===== src/rtl/uart_pkg.sv =====
// Shared UART definitions: FSM state encoding and bit-period sizing helpers,
// used by both the transmit and receive sides.
package uart_pkg;

   typedef enum logic [2:0] {
      ST_IDLE   = 3'd0,
      ST_START  = 3'd1,
      ST_DATA   = 3'd2,
      ST_PARITY = 3'd3,
      ST_STOP   = 3'd4
   } uart_state_t;

   // Clock cycles per line bit (integer division).
   function automatic int uart_div(input int clk_freq, input int baud_rate);
      return clk_freq / baud_rate;
   endfunction

   // Bits needed to count 0..div-1; never narrower than one bit.
   function automatic int uart_cnt_w(input int div);
      return (div > 1) ? $clog2(div) : 1;
   endfunction

endpackage


===== src/rtl/uart_tx_baud_gen.sv =====
// Bit-period counter: counts 0..DIV-1 while enabled, ticks on DIV-1; no backpressure.
// Latency: tick is combinational from the count; disabled counter is held at 0.
module uart_tx_baud_gen #(
   parameter int DIV   = 10,
   parameter int CNT_W = 4
) (
   input  logic i_clk,
   input  logic i_rst_n,
   input  logic i_en,
   output logic o_tick
);

   localparam logic [CNT_W-1:0] CNT_MAX = CNT_W'(DIV - 1);

   logic [CNT_W-1:0] r_cnt;
   logic             w_at_max;

   assign w_at_max = (r_cnt == CNT_MAX);
   assign o_tick   = i_en && w_at_max;

   // Wrapping at the tick restarts every bit period at 0 with no extra control.
   always_ff @(posedge i_clk) begin
      if (!i_rst_n) begin
         r_cnt <= '0;
      end else if (!i_en || w_at_max) begin
         r_cnt <= '0;
      end else begin
         r_cnt <= r_cnt + 1'b1;
      end
   end

endmodule


===== src/rtl/uart_tx.sv =====
// UART transmitter: start, 8 data bits LSB first, optional parity, 1-2 stop bits.
// Latency: start bit on the cycle after accept; o_ready low for the whole frame.
module uart_tx
   import uart_pkg::*;
#(
   parameter int CLK_FREQ   = 50_000_000,
   parameter int BAUD_RATE  = 9600,
   parameter int PARITY_EN  = 0,
   parameter int PARITY_ODD = 0,
   parameter int STOP_BITS  = 1
) (
   input  logic       i_clk,
   input  logic       i_rst_n,
   input  logic [7:0] i_data,
   input  logic       i_valid,
   output logic       o_ready,
   output logic       o_tx,
   output logic       o_busy,
   output logic       o_done
);

   localparam int DIV   = uart_div(CLK_FREQ, BAUD_RATE);
   localparam int CNT_W = uart_cnt_w(DIV);

   uart_state_t r_state, w_state_nxt;
   logic [7:0]  r_shift, w_shift_nxt;
   logic [2:0]  r_bit_cnt, w_bit_cnt_nxt;
   logic        r_stop_cnt, w_stop_cnt_nxt;
   logic        r_par, w_par_nxt;
   logic        r_tx, w_tx_nxt;
   logic        r_done, w_done_nxt;
   logic        w_tick;
   logic        w_baud_en;

   assign w_baud_en = (r_state != ST_IDLE);

   uart_tx_baud_gen #(
      .DIV   (DIV),
      .CNT_W (CNT_W)
   ) u_baud_gen (
      .i_clk   (i_clk),
      .i_rst_n (i_rst_n),
      .i_en    (w_baud_en),
      .o_tick  (w_tick)
   );

   assign o_ready = (r_state == ST_IDLE);
   assign o_busy  = !o_ready;
   assign o_tx    = r_tx;
   assign o_done  = r_done;

   always_ff @(posedge i_clk) begin
      if (!i_rst_n) begin
         r_state    <= ST_IDLE;
         r_shift    <= '0;
         r_bit_cnt  <= '0;
         r_stop_cnt <= 1'b0;
         r_par      <= 1'b0;
         r_tx       <= 1'b1;
         r_done     <= 1'b0;
      end else begin
         r_state    <= w_state_nxt;
         r_shift    <= w_shift_nxt;
         r_bit_cnt  <= w_bit_cnt_nxt;
         r_stop_cnt <= w_stop_cnt_nxt;
         r_par      <= w_par_nxt;
         r_tx       <= w_tx_nxt;
         r_done     <= w_done_nxt;
      end
   end

   // Parity is captured at accept because the shift register is consumed during DATA.
   always_comb begin
      w_state_nxt    = r_state;
      w_shift_nxt    = r_shift;
      w_bit_cnt_nxt  = r_bit_cnt;
      w_stop_cnt_nxt = r_stop_cnt;
      w_par_nxt      = r_par;
      w_tx_nxt       = r_tx;
      w_done_nxt     = 1'b0;

      case (r_state)
         ST_IDLE: begin
            w_tx_nxt = 1'b1;
            if (i_valid) begin
               w_state_nxt    = ST_START;
               w_shift_nxt    = i_data;
               w_par_nxt      = (^i_data) ^ (PARITY_ODD != 0);
               w_bit_cnt_nxt  = '0;
               w_stop_cnt_nxt = 1'b0;
               w_tx_nxt       = 1'b0;
            end
         end
         ST_START: begin
            if (w_tick) begin
               w_state_nxt = ST_DATA;
               w_tx_nxt    = r_shift[0];
            end
         end
         ST_DATA: begin
            if (w_tick) begin
               if (r_bit_cnt == 3'd7) begin
                  if (PARITY_EN != 0) begin
                     w_state_nxt = ST_PARITY;
                     w_tx_nxt    = r_par;
                  end else begin
                     w_state_nxt = ST_STOP;
                     w_tx_nxt    = 1'b1;
                  end
               end else begin
                  w_shift_nxt   = {1'b0, r_shift[7:1]};
                  w_tx_nxt      = r_shift[1];
                  w_bit_cnt_nxt = r_bit_cnt + 3'd1;
               end
            end
         end
         ST_PARITY: begin
            if (w_tick) begin
               w_state_nxt = ST_STOP;
               w_tx_nxt    = 1'b1;
            end
         end
         ST_STOP: begin
            w_tx_nxt = 1'b1;
            if (w_tick) begin
               if ((STOP_BITS == 2) && !r_stop_cnt) begin
                  w_stop_cnt_nxt = 1'b1;
               end else begin
                  w_state_nxt = ST_IDLE;
                  w_done_nxt  = 1'b1;
               end
            end
         end
         default: begin
            w_state_nxt = ST_IDLE;
            w_tx_nxt    = 1'b1;
         end
      endcase
   end

endmodule


===== config.mk =====
export PLATFORM = asap7
export DESIGN_NAME = uart_tx
export DESIGN_NICKNAME = d
export VERILOG_FILES = /design/src/rtl/uart_pkg.sv /design/src/rtl/uart_tx_baud_gen.sv /design/src/rtl/uart_tx.sv
export SDC_FILE = /design/constraint.sdc
export NUM_CORES = 1
export LEC_CHECK = 0
export BUFFER_PORTS_ARGS = -buffer_cell BUFx2_ASAP7_75t_R
export CORE_MARGIN = 1
export CORE_UTILIZATION = 35
export CORNER = BC
export DETAILED_ROUTE_END_ITERATION = 10
export PLACE_DENSITY = 0.62
export SYNTH_ARGS = -nofsm -noshare
export SYNTH_HDL_FRONTEND = slang
export SYNTH_SLANG_ARGS = --single-unit

===== constraint.sdc =====
# times in ps, capacitances in fF
create_clock -name i_clk -period 210 [get_ports i_clk]
set_input_delay 31.5 -clock i_clk [delete_from_list [all_inputs] [get_ports i_clk]]
set_output_delay 31.5 -clock i_clk [all_outputs]
set_load 1 [all_outputs]

==> results of run 1 <==
## cells by family (layout without fill, tap and decap cells)
group	Yosys count	count (layout)	synth area share, %
xor gates and xnor gates	4	4	2.94
AOI/OAI and AO/OA	34	34	19.9
buffers and inverters	25	46	7.00
and+or+nand+nor	72	72	31.5
DFF	29	29	38.7
## worst paths after layout
check                      startpoint              endpoint  slack, ps  cells after the start
setup reg to reg  u_baud_gen.r_cnt[1]  u_baud_gen.r_cnt[10]         12                      5
hold reg to reg            r_shift[6]            r_shift[6]         42                      1
setup / recovery  u_baud_gen.r_cnt[1]  u_baud_gen.r_cnt[10]         12                      5
hold / removal                i_rst_n                  o_tx          9                      2
## per-layer routing
metal	up-vias	wire (um)	track usage, %
M2	796	154	11.0
M4	21	24	1.78
M6	0	0	0
M7	-	0	0
M3	67	171	8.86
M5	0	18	2.37
M1	625	-	-
## placed cells by master, fill, tap and decap left out
cell type  Yosys  layout
BUFx24         0       1
BUFx6f         1       1
OA21x2         1       1
XOR2x2         3       3
AO21x1         8       8
AND5x1         6       6
AND4x1         4       4
BUFx3          3       9
NOR3x1         1       1
OR5x1          1       1
OAI21x1        3       3
AND3x2         1       1
OR2x2          4       4
AO32x1         1       1
OR4x1          5       5
OR3x1          4       4
OR3x2          1       1
INVx1         14      14
XNOR2x2        1       1
AND2x2         8       8
AOI21x1        2       2
BUFx12         0       2
BUFx2          7      19
DFFHQNx1      29      29
OA211x2       11      11
NAND3x1        2       2
AND3x1         9       9
NOR2x1         7       7
AOI221x1       7       7
AO22x1         1       1
NAND2x1       19      19
## worst max-delay path: stages, from the launching register on
cell and delay [ps]:
DFFHQNx1 53, OR5x1 44, OR3x2 33, OR4x1 32, NAND2x1 9, AND3x2 21
## Yosys cell counts, types with 2 or more instances
library cell,count
NAND2x1,19
AOI221x1,7
OR4x1,5
NOR2x1,7
BUFx3,3
AOI21x1,2
AND5x1,6
AND2x2,8
AND3x1,9
AND4x1,4
NAND3x1,2
OAI21x1,3
BUFx2,7
XOR2x2,3
OA211x2,11
DFFHQNx1,29
AO21x1,8
OR3x1,4
INVx1,14
OR2x2,4
## state kept, by name (all words and copies together), names as in the netlist
signal            count
u_baud_gen.r_cnt     13
r_shift               8
r_bit_cnt             3
r_state               3
o_done                1
o_tx                  1
## power groups by stage
| stage | registers (mW) | clock network [mW] | logic, mW |
|---|---|---|---|
| 2_1_floorplan | 0.308 | 0 | 0.272 |
| 3_3_place_gp | 0.321 | 0 | 0.297 |
| 3_5_place_dp | 0.322 | 0 | 0.302 |
| 4_1_cts | 0.314 | 0.240 | 0.302 |
| 5_1_grt | 0.317 | 0.247 | 0.316 |
| 6_report | 0.314 | 0.238 | 0.303 |
## metrics by stage
| step | utilization, % | setup slack [ps] | hold WS (ps) |
|---|---|---|---|
| 5_1_grt | 43.6 | 8.71 | 6.81 |
| 6_report | 43.6 | 12.2 | 8.65 |
| 4_1_cts | 43.6 | 13.2 | 7.10 |
| 3_5_place_dp | 41.4 | 9.49 | 41.2 |
| 3_3_place_gp | 41.4 | 11.9 | 40.9 |
| 2_1_floorplan | - | 12.0 | 39.7 |
## cell type report
cell class / count / area, um^2 / share of cell area (%)
Clock buffer: 8 / 1.27 / 4.92
Inverter: 14 / 0.612 / 2.37
Multi-Input combinational cell: 110 / 11.9 / 46.0
Sequential cell: 29 / 8.46 / 32.8
Tap cell: 56 / 1.63 / 6.33
Timing Repair Buffer: 24 / 1.95 / 7.57
==> metrics.md, run 1 <==
| Metric | Value |
|---|---|
| Cell Area, Placed | 24.5 um^2 |
| Cell-internal power | approximately 580 uW |
| Comb pwr share | 35.5% |
| Residual DRC | 0 |
| Ys flop type | DFFHQNx1 |
| Pwr/cell area | roughly 33000 mW/mm^2 |
| Crit path DAT | ~230 ps |
| Vert. Die Dim | 9.90 um |
| Fin crit period | 198 ps |
| Post-synth cell types | 29 |
| # port buffers | 14 |
| Max FO, Critical Path | 5 |
| Clock power frac | 27.8% |
| Cell Rows | 28 |
| Net load switching power | 278 uW |
| 1st-pass router iterations | 4 |
| Nets | 195 |
| Final Cycle Share | 94.2% |
| Hold Path Class | in2reg |
| Share of post-route cells with drive strength above 1 | between 30 and 40% |
| Starting DRC count in detailed routing | 23 |
| Vias | roughly 1500 |
| Leak Pwr | 15.2 nW |
| Setup crit start kind | flop |
| Final Non-Filler Cells | 241 |
| Initial Util | 36.9% |
| Routed wire per std cell | 1.52 um |
| IR drop worst, VDD | 5.92 mV |
| Routability congestion estimate | approximately 0.53 |
| Final Hold Viols | 0 |
| Skew final | 3.20 ps |
| Die W | 9.90 um |
| Cts bufs inserted | 5 |
| Crit path kind | reg2reg |
| WP data required | 242 ps |
| Max H-tree Level | 2 |
| Fillers | 284 |
| Fmax | 5050 MHz |
| CTS tree | built |
| Hold buffers post-CTS | 0 |
| Ys Warns | 1 |
| Worst-Skew Late Latency | 37 ps |
| Actual slew at the worst max-slew pin | 60.7 ps |
| Core ar. | 59.2 um^2 |
| Clk slew on worst S/H paths | roughly 23 ps |
| Num Clock Sinks | 29 |
| Cell taking the most area after synthesis | DFFHQNx1 |
| Syn Inst Count | 164 |
| Gr ovfl total | 0 |
| Num ports | 15 |
| Clock Root Buffer | BUFx2 |
| Async S/R FF share, synth | 0% |
| Seq pwr share | 36.7% |
| Post-DP HPWL | 286 um |
| Largest net degree at the start of global routing | 18 |
| Synth top area share | 38.7% |
| Post-synthesis register bit count | 29 |
| Syn nets | 175 |
| Final antenna-violating net count | 0 |
| Die area | 98.0 um^2 |
| Part of the Yosys area used for sequential elements | roughly 39% |
| Diode count | 0 |
| Crit. End Element | flop |
| Vias per Instance | 6.26 |
| Post-CTS setup buffer count | 0 |
| Top cells by area, synth | DFFHQNx1 39%, NAND2x1 7.6%, AOI221x1 6.5% |
| Detailed Route WL | 367 um |
| Final Power | 854 uW |
| Relative slew slack | 81.0% |
| Status | finished clean |
| Resized cells post-CTS | 0 |
| Max clock buf depth | 2 |
| Non-Filler Cell Area, Final | 25.8 um^2 |
| Setup-failing EPs final | 0 |
| Gr usage total | 4.89% |
| Vias in the first global route | 1463 |
| Net switching fraction of the power | between 30% and 40% |
| RSZ-0062 raised after global routing | false |
| Cell Area, Synth | 21.9 um^2 |
| Max Cap Viol | 0 |
| Slew Limit Fails | 0 |
| First-pass GRT wire length | about 620 um |
| Setup_tns | 0 ps |
| Syn avg cell area | about 0.13 um^2 |
| Area Overhead vs Synth | 18.0% |
| Placed Cells | approximately 230 |
(Power assumes the default switching activity.)
==> run 2: changes to the inputs <==
--- a/config.mk
+++ b/config.mk
@@ -7,10 +7,11 @@
 export LEC_CHECK = 0
 export BUFFER_PORTS_ARGS = -buffer_cell BUFx2_ASAP7_75t_R
 export CORE_MARGIN = 1
-export CORE_UTILIZATION = 35
+export CORE_UTILIZATION = 54
 export CORNER = BC
 export DETAILED_ROUTE_END_ITERATION = 10
-export PLACE_DENSITY = 0.62
+export PLACE_DENSITY = 0.83
+export RECOVER_POWER = 100
 export SYNTH_ARGS = -nofsm -noshare
 export SYNTH_HDL_FRONTEND = slang
 export SYNTH_SLANG_ARGS = --single-unit
==> run 2 against run 1 <==
Against the previous run: global-route usage increased by 2.0 points; via count grew 0.33%; sequential share of layout area rose by 1.7 points; sequential power barely moved; design area is 4.9% lower; hold slack worse by 0.085 ps; non-clock buffer count is 3 lower; critical path type unchanged; largest cell class unchanged.
==> metrics.md, run 2 (synthesis results as in run 1) <==
| Metric | Value |
|---|---|
| Status | finished clean |
| Post-CTS setup buffer count | 0 |
| Final antenna-violating net count | 0 |
| Final Hold Viols | 0 |
| Resized cells post-CTS | 0 |
| Net load switching power | 270 uW |
| Final Non-Filler Cells | ~230 |
| Net switching fraction of the power | 37.1% |
| Starting DRC count in detailed routing | 38 |
| Final Power | between 700 and 800 uW |
| Reg2reg start | r_state[1] |
| Worst-Skew Late Latency | 36 ps |
| WP data required | 235 ps |
| Final Cycle Share | 92.9% |
| Cell Rows | 23 |
| Post-DP HPWL | 268 um |
| Commonest non-fill, non-tap cell in the layout | DFFHQNx1 |
| Cts bufs inserted | 5 |
| RSZ-0062 raised after global routing | false |
| Crit path DAT | 220 ps |
| R2R Setup Slk | 15 ps |
| Vias in the first global route | 1488 |
| Worst hold path startpoint | i_rst_n |
| Cell Area, Placed | 23.9 um^2 |
| Crit path kind | reg2reg |
| Setup-failing EPs final | 0 |
| Hold buffers post-CTS | 0 |
| Setup crit start kind | flop |
| Skew final | 3.35 ps |
| Core ar. | 39.2 um^2 |
| Max clock buf depth | 2 |
| Routability congestion estimate | roughly 0.5 |
| Num Clock Sinks | 29 |
| Die W | 8.36 um |
| Share of post-route cells with drive strength above 1 | 32.4% |
| Hold Path Class | in2reg |
| Die area | 69.9 um^2 |
| Detailed Route WL | approximately 350 um |
| Comb pwr share | 39.5% |
| First-pass GRT wire length | 609 um |
| Largest registers | u_baud_gen.r_cnt (13), r_shift (8) |
| Hold Path End | o_tx |
| Slew Limit Fails | 0 |
| Hold path depth | 2 |
| Initial Util | a little under three fifths |
| Clock power frac | about 17% |
| Max H-tree Level | 2 |
| Max FO, Critical Path | 16 |
| Max Cap Viol | 0 |
| Cell-internal power | 458 uW |
| Setup_tns | 0 ps |
| Fmax | between 5000 and 6000 MHz |
| # port buffers | 14 |
| Largest net degree at the start of global routing | 17 |
| Vias per Instance | approximately 6.6 |
| IR drop worst, VDD | 6.15 mV |
| Leak Pwr | 14.0 nW |
| Crit. End Element | flop |
| Seq pwr share | 43.3% |
| Gr ovfl total | 0 |
| Vias | about 1500 |
| 1st-pass router iterations | 2 |
| Commonest non-fill, non-tap cells in the layout | 29 x DFFHQNx1, 20 x BUFx2, 19 x NAND2x1, 14 x INVx1, 11 x OA211x2 |
| Gr usage total | 6.86% |
| Clock Root Buffer | BUFx2 |
| Routed wire per std cell | 1.53 um |
| Fin crit period | 195 ps |
| Vert. Die Dim | approximately 8.4 um |
| Actual slew at the worst max-slew pin | between 50 and 60 ps |
| Pwr/cell area | 29700 mW/mm^2 |
| Clk slew on worst S/H paths | 21 ps |
| Nets | 192 |
| Non-Filler Cell Area, Final | 24.5 um^2 |
| Placed Cells | 220 |
| Area Overhead vs Synth | 12.3% |
| Diode count | 0 |
| Worst-case reg-to-reg path depth | 6 |
| Biggest register | u_baud_gen.r_cnt |
| Residual DRC | 0 |
| CTS tree | built |
| Worst flop-to-flop path endpoint | r_shift[6] |
| Largest register FFs | 13 |
| Relative slew slack | about four fifths |
| Num ports | 15 |
run 2: cell count changes in the layout (fill, tap and decap cells not counted), sizes merged:
cell  before  now
BUF       32   28
INV       14   15
run 2: through the flow:
stage	utilization (%)	hold WS (ps)	worst slack (ps)
5_1_grt	62.5	7.70	10.7
2_1_floorplan	-	39.7	12.0
4_1_cts	62.5	7.14	17.3
3_3_place_gp	60.9	41.0	17.6
3_5_place_dp	60.9	41.5	13.2
6_report	62.5	8.57	14.9
run 2: area by class of cell:
cell class	count	area [um^2]
fillers	188	14.7
inverters	14	0.612
multi-input cells	110	11.9
repair buffers	21	1.63
flip-flops and latches	29	8.46
clock inverters	1	0.0729
clock buffers	7	0.554
well taps	46	1.34
run 2: routing by layer:
layer	global-route usage [%]	wire length, um	up-vias
M1	-	-	619
M2	15.5	141	811
M3	12.9	167	66
M4	2.06	26	18
M5	3.30	14	0
M6	0	0	0
M7	0	0	-
run 2: worst max path at each step:
stage / from / end / slack, ps / cells past startpoint
2_1_floorplan: u_baud_gen.r_cnt[1] / u_baud_gen.r_cnt[10] / 12 / 5
3_3_place_gp: u_baud_gen.r_cnt[2] / u_baud_gen.r_cnt[10] / 18 / 5
3_5_place_dp: u_baud_gen.r_cnt[2] / u_baud_gen.r_cnt[10] / 13 / 5
4_1_cts: r_state[1] / r_shift[2] / 17 / 6
5_1_grt: r_state[1] / r_shift[5] / 11 / 6
6_report: r_state[1] / r_shift[6] / 15 / 6
run 2: power by group through the flow:
stage | sequential [mW] | combinational, mW | clock, mW
floorplan | 0.308 | 0.272 | 0
global placement | 0.323 | 0.279 | 0
detailed placement | 0.324 | 0.286 | 0
CTS | 0.315 | 0.287 | 0.127
global route | 0.318 | 0.300 | 0.134
finish | 0.316 | 0.287 | 0.125
run 2: worst max-delay path, cell delays in order (launching register included):
cell and delay (ps):
DFFHQNx1 57, INVx1 23, NAND2x1 24, BUFx3 28
NAND2x1 8, OA211x2 29, AOI221x1 11
==> run 3: changes to the inputs <==
==> constraint.sdc (replaced) <==
# times in ps, capacitances in fF
create_clock -name i_clk -period 190 [get_ports i_clk]
set_input_delay 28.5 -clock i_clk [delete_from_list [all_inputs] [get_ports i_clk]]
set_output_delay 28.5 -clock i_clk [all_outputs]
set_load 1 [all_outputs]
==> run 3 against run 2 <==
Against the previous run: the flow now finishes with violations (negative setup slack); design area rose by 6.6%; combinational power rose by 24%; total power rose by 22%; worst setup slack got worse by 17 ps; critical path depth fell by 1; cell count rose by 6.1%; register-to-register slack got worse by 17 ps; sequential power rose by 7.3%; hold slack got worse by 2.5 ps; clock power rose by 55%.
==> metrics.md, run 3 (synthesis results as in run 1) <==
| Metric | Value |
|---|---|
| Pwr/cell area | 34000 mW/mm^2 |
| Commonest non-fill, non-tap cells in the layout | 29 x DFFHQNx1, 22 x BUFx2, 19 x NAND2x1, 19 x BUFx3, 14 x INVx1 |
| Cell Area, Placed | roughly 25 um^2 |
| Failing checks | negative setup slack |
| Detailed Route WL | 389 um |
| Skew final | 3.37 ps |
| Reg2reg start | u_baud_gen.r_cnt[1] |
| Worst-Skew Late Latency | around 37 ps |
| Diode count | 0 |
| 1st-pass router iterations | 3 |
| # port buffers | 14 |
| Share of post-route cells with drive strength above 1 | 38.3% |
| Setup crit start kind | flop |
| First-pass GRT wire length | 651 um |
| Max Cap Viol | 0 |
| Pre-CTS WS | -0.642 ps |
| Worst Path Buf+Inv | 0 |
| IR drop worst, VDD | 8.03 mV |
| WHS | just over 6 ps |
| Net load switching power | 310 uW |
| Vias per Instance | 6.57 |
| Clock power frac | 21.8% |
| Setup_tns | -2.00 ps |
| Clk slew on worst S/H paths | 21 ps |
| Fillers | approximately 190 |
| Final Cycle Share | 101% |
| Non-Filler Cell Area, Final | roughly 26 um^2 |
| Crit path kind | reg2reg |
| Status | finished, violations left |
| Max FO, Critical Path | 5 |
| Max clock buf depth | 2 |
| Starting DRC count in detailed routing | 30 |
| Residual DRC | 0 |
| Multi-input logic area | 12.0 um^2 |
| Crit. End Element | flop |
| CTS tree | built |
| Die area | 69.9 um^2 |
| CP cell instances | OR5x1, OR3x2, OR4x1, NAND2x1, AND3x2 |
| Cts bufs inserted | 5 |
| Seq pwr share | a little under two fifths |
| Setup-failing EPs final | 1 |
| Slew Limit Fails | 0 |
| RSZ-0062 raised after global routing | true |
| R2R Setup Slk | -2 ps |
| Leak Pwr | 16.4 nW |
| Area Overhead vs Synth | 19.7% |
| Vert. Die Dim | 8.36 um |
| Core ar. | 39.2 um^2 |
| Gr usage total | under 10% |
| Hold Path Class | in2reg |
| Comb pwr share | between 40% and 50% |
| Crit path DAT | 220 ps |
| Fin crit period | around 190 ps |
| Largest register FFs | 13 |
| Die W | 8.36 um |
| Worst path slowest cell | DFFHQNx1 |
| Worst flop-to-flop path endpoint | u_baud_gen.r_cnt[10] |
| Fmax | 5210 MHz |
| Crit. path cell count | 5 |
| Flip-flop and latch area | 8.46 um^2 |
| Commonest non-fill, non-tap cell in the layout | DFFHQNx1 |
| Nets | about 200 |
| Num Clock Sinks | 29 |
| Cell Rows | 23 |
| Initial Util | about 56% |
| Final Hold Viols | 0 |
| Actual slew at the worst max-slew pin | 59.9 ps |
| Largest registers | u_baud_gen.r_cnt (13), r_shift (8) |
| Routability congestion estimate | roughly 0.49 |
| Max H-tree Level | 2 |
| Post-route setup slack | -2.00 ps |
| Net switching fraction of the power | 34.9% |
| WP data required | 218 ps |
| Critical Path Sink | u_baud_gen.r_cnt[10] |
| Vias in the first global route | 1573 |
| Gr ovfl total | 0 |
| Largest net degree at the start of global routing | 17 |
| Vias | approximately 1600 |
| Num ports | 15 |
| Clock Root Buffer | BUFx2 |
| Largest stage delay, worst path | 46 ps |
| CP startpoint | u_baud_gen.r_cnt[1] |
| Hold buffers post-CTS | 0 |
| Relative slew slack | 81.3% |
| Routed wire per std cell | 1.61 um |
| Cell-internal power | 578 uW |
| Biggest register | u_baud_gen.r_cnt |
| Final antenna-violating net count | 0 |
| Worst-case reg-to-reg path depth | 5 |
| Kind of cell adding the most delay to the critical path | simple AND/OR/NAND/NOR gates |
| Post-DP HPWL | 285 um |
## run 3: changes by cell type in the layout (fill, tap and decap cells not counted), sizes merged
cell	previous run	this run
BUF	28	43
INV	15	14
## run 3: routing by layer
| metal | track usage, % | up-vias | routed length, um |
|---|---|---|---|
| M4 | 2.30 | 15 | 30 |
| M5 | 2.99 | 0 | 13 |
| M6 | 0 | 0 | 0 |
| M3 | 14.9 | 75 | 198 |
| M1 | - | 646 | - |
| M7 | 0 | - | 0 |
| M2 | 15.9 | 855 | 147 |
## run 3: cell type report
class                           count  share of cell area (%)
Multi-Input combinational cell    110                    45.9
Sequential cell                    29                    32.3
Timing Repair Buffer               35                    10.8
Tap cell                           46                    5.13
Clock buffer                        8                    3.46
Inverter                           14                    2.34
## run 3: what timing repair did
action | 4_1_cts | 5_1_grt
setup buffers | 0 | 3
endpoints found under the setup margin | 0 | 2
resized for setup | 0 | 2
## run 3: through the flow
step	std cells	power [mW]	utilization (%)
finish	242	0.888	66.7
global route	242	0.914	66.7
CTS	239	0.871	65.7
detailed placement	231	0.684	63.4
global placement	231	0.675	63.4
floorplan	164	0.641	-
## run 3: worst min path at each step
stage | startpoint | to | slack, ps | cells past startpoint
finish | i_rst_n | o_tx | 6 | 2
global route | i_rst_n | o_tx | 5 | 2
CTS | i_rst_n | o_tx | 4 | 2
detailed placement | r_shift[2] | r_shift[2] | 41 | 1
global placement | r_shift[6] | r_shift[6] | 41 | 1
floorplan | r_shift[2] | r_shift[2] | 40 | 1
## run 3: power by group through the flow
stage	sequential (mW)	combinational [mW]	clock, mW
after floorplan	0.341	0.300	0
after global placement	0.349	0.326	0
after detailed placement	0.350	0.333	0
after CTS	0.341	0.335	0.195
after global routing	0.341	0.369	0.204
final	0.339	0.355	0.194
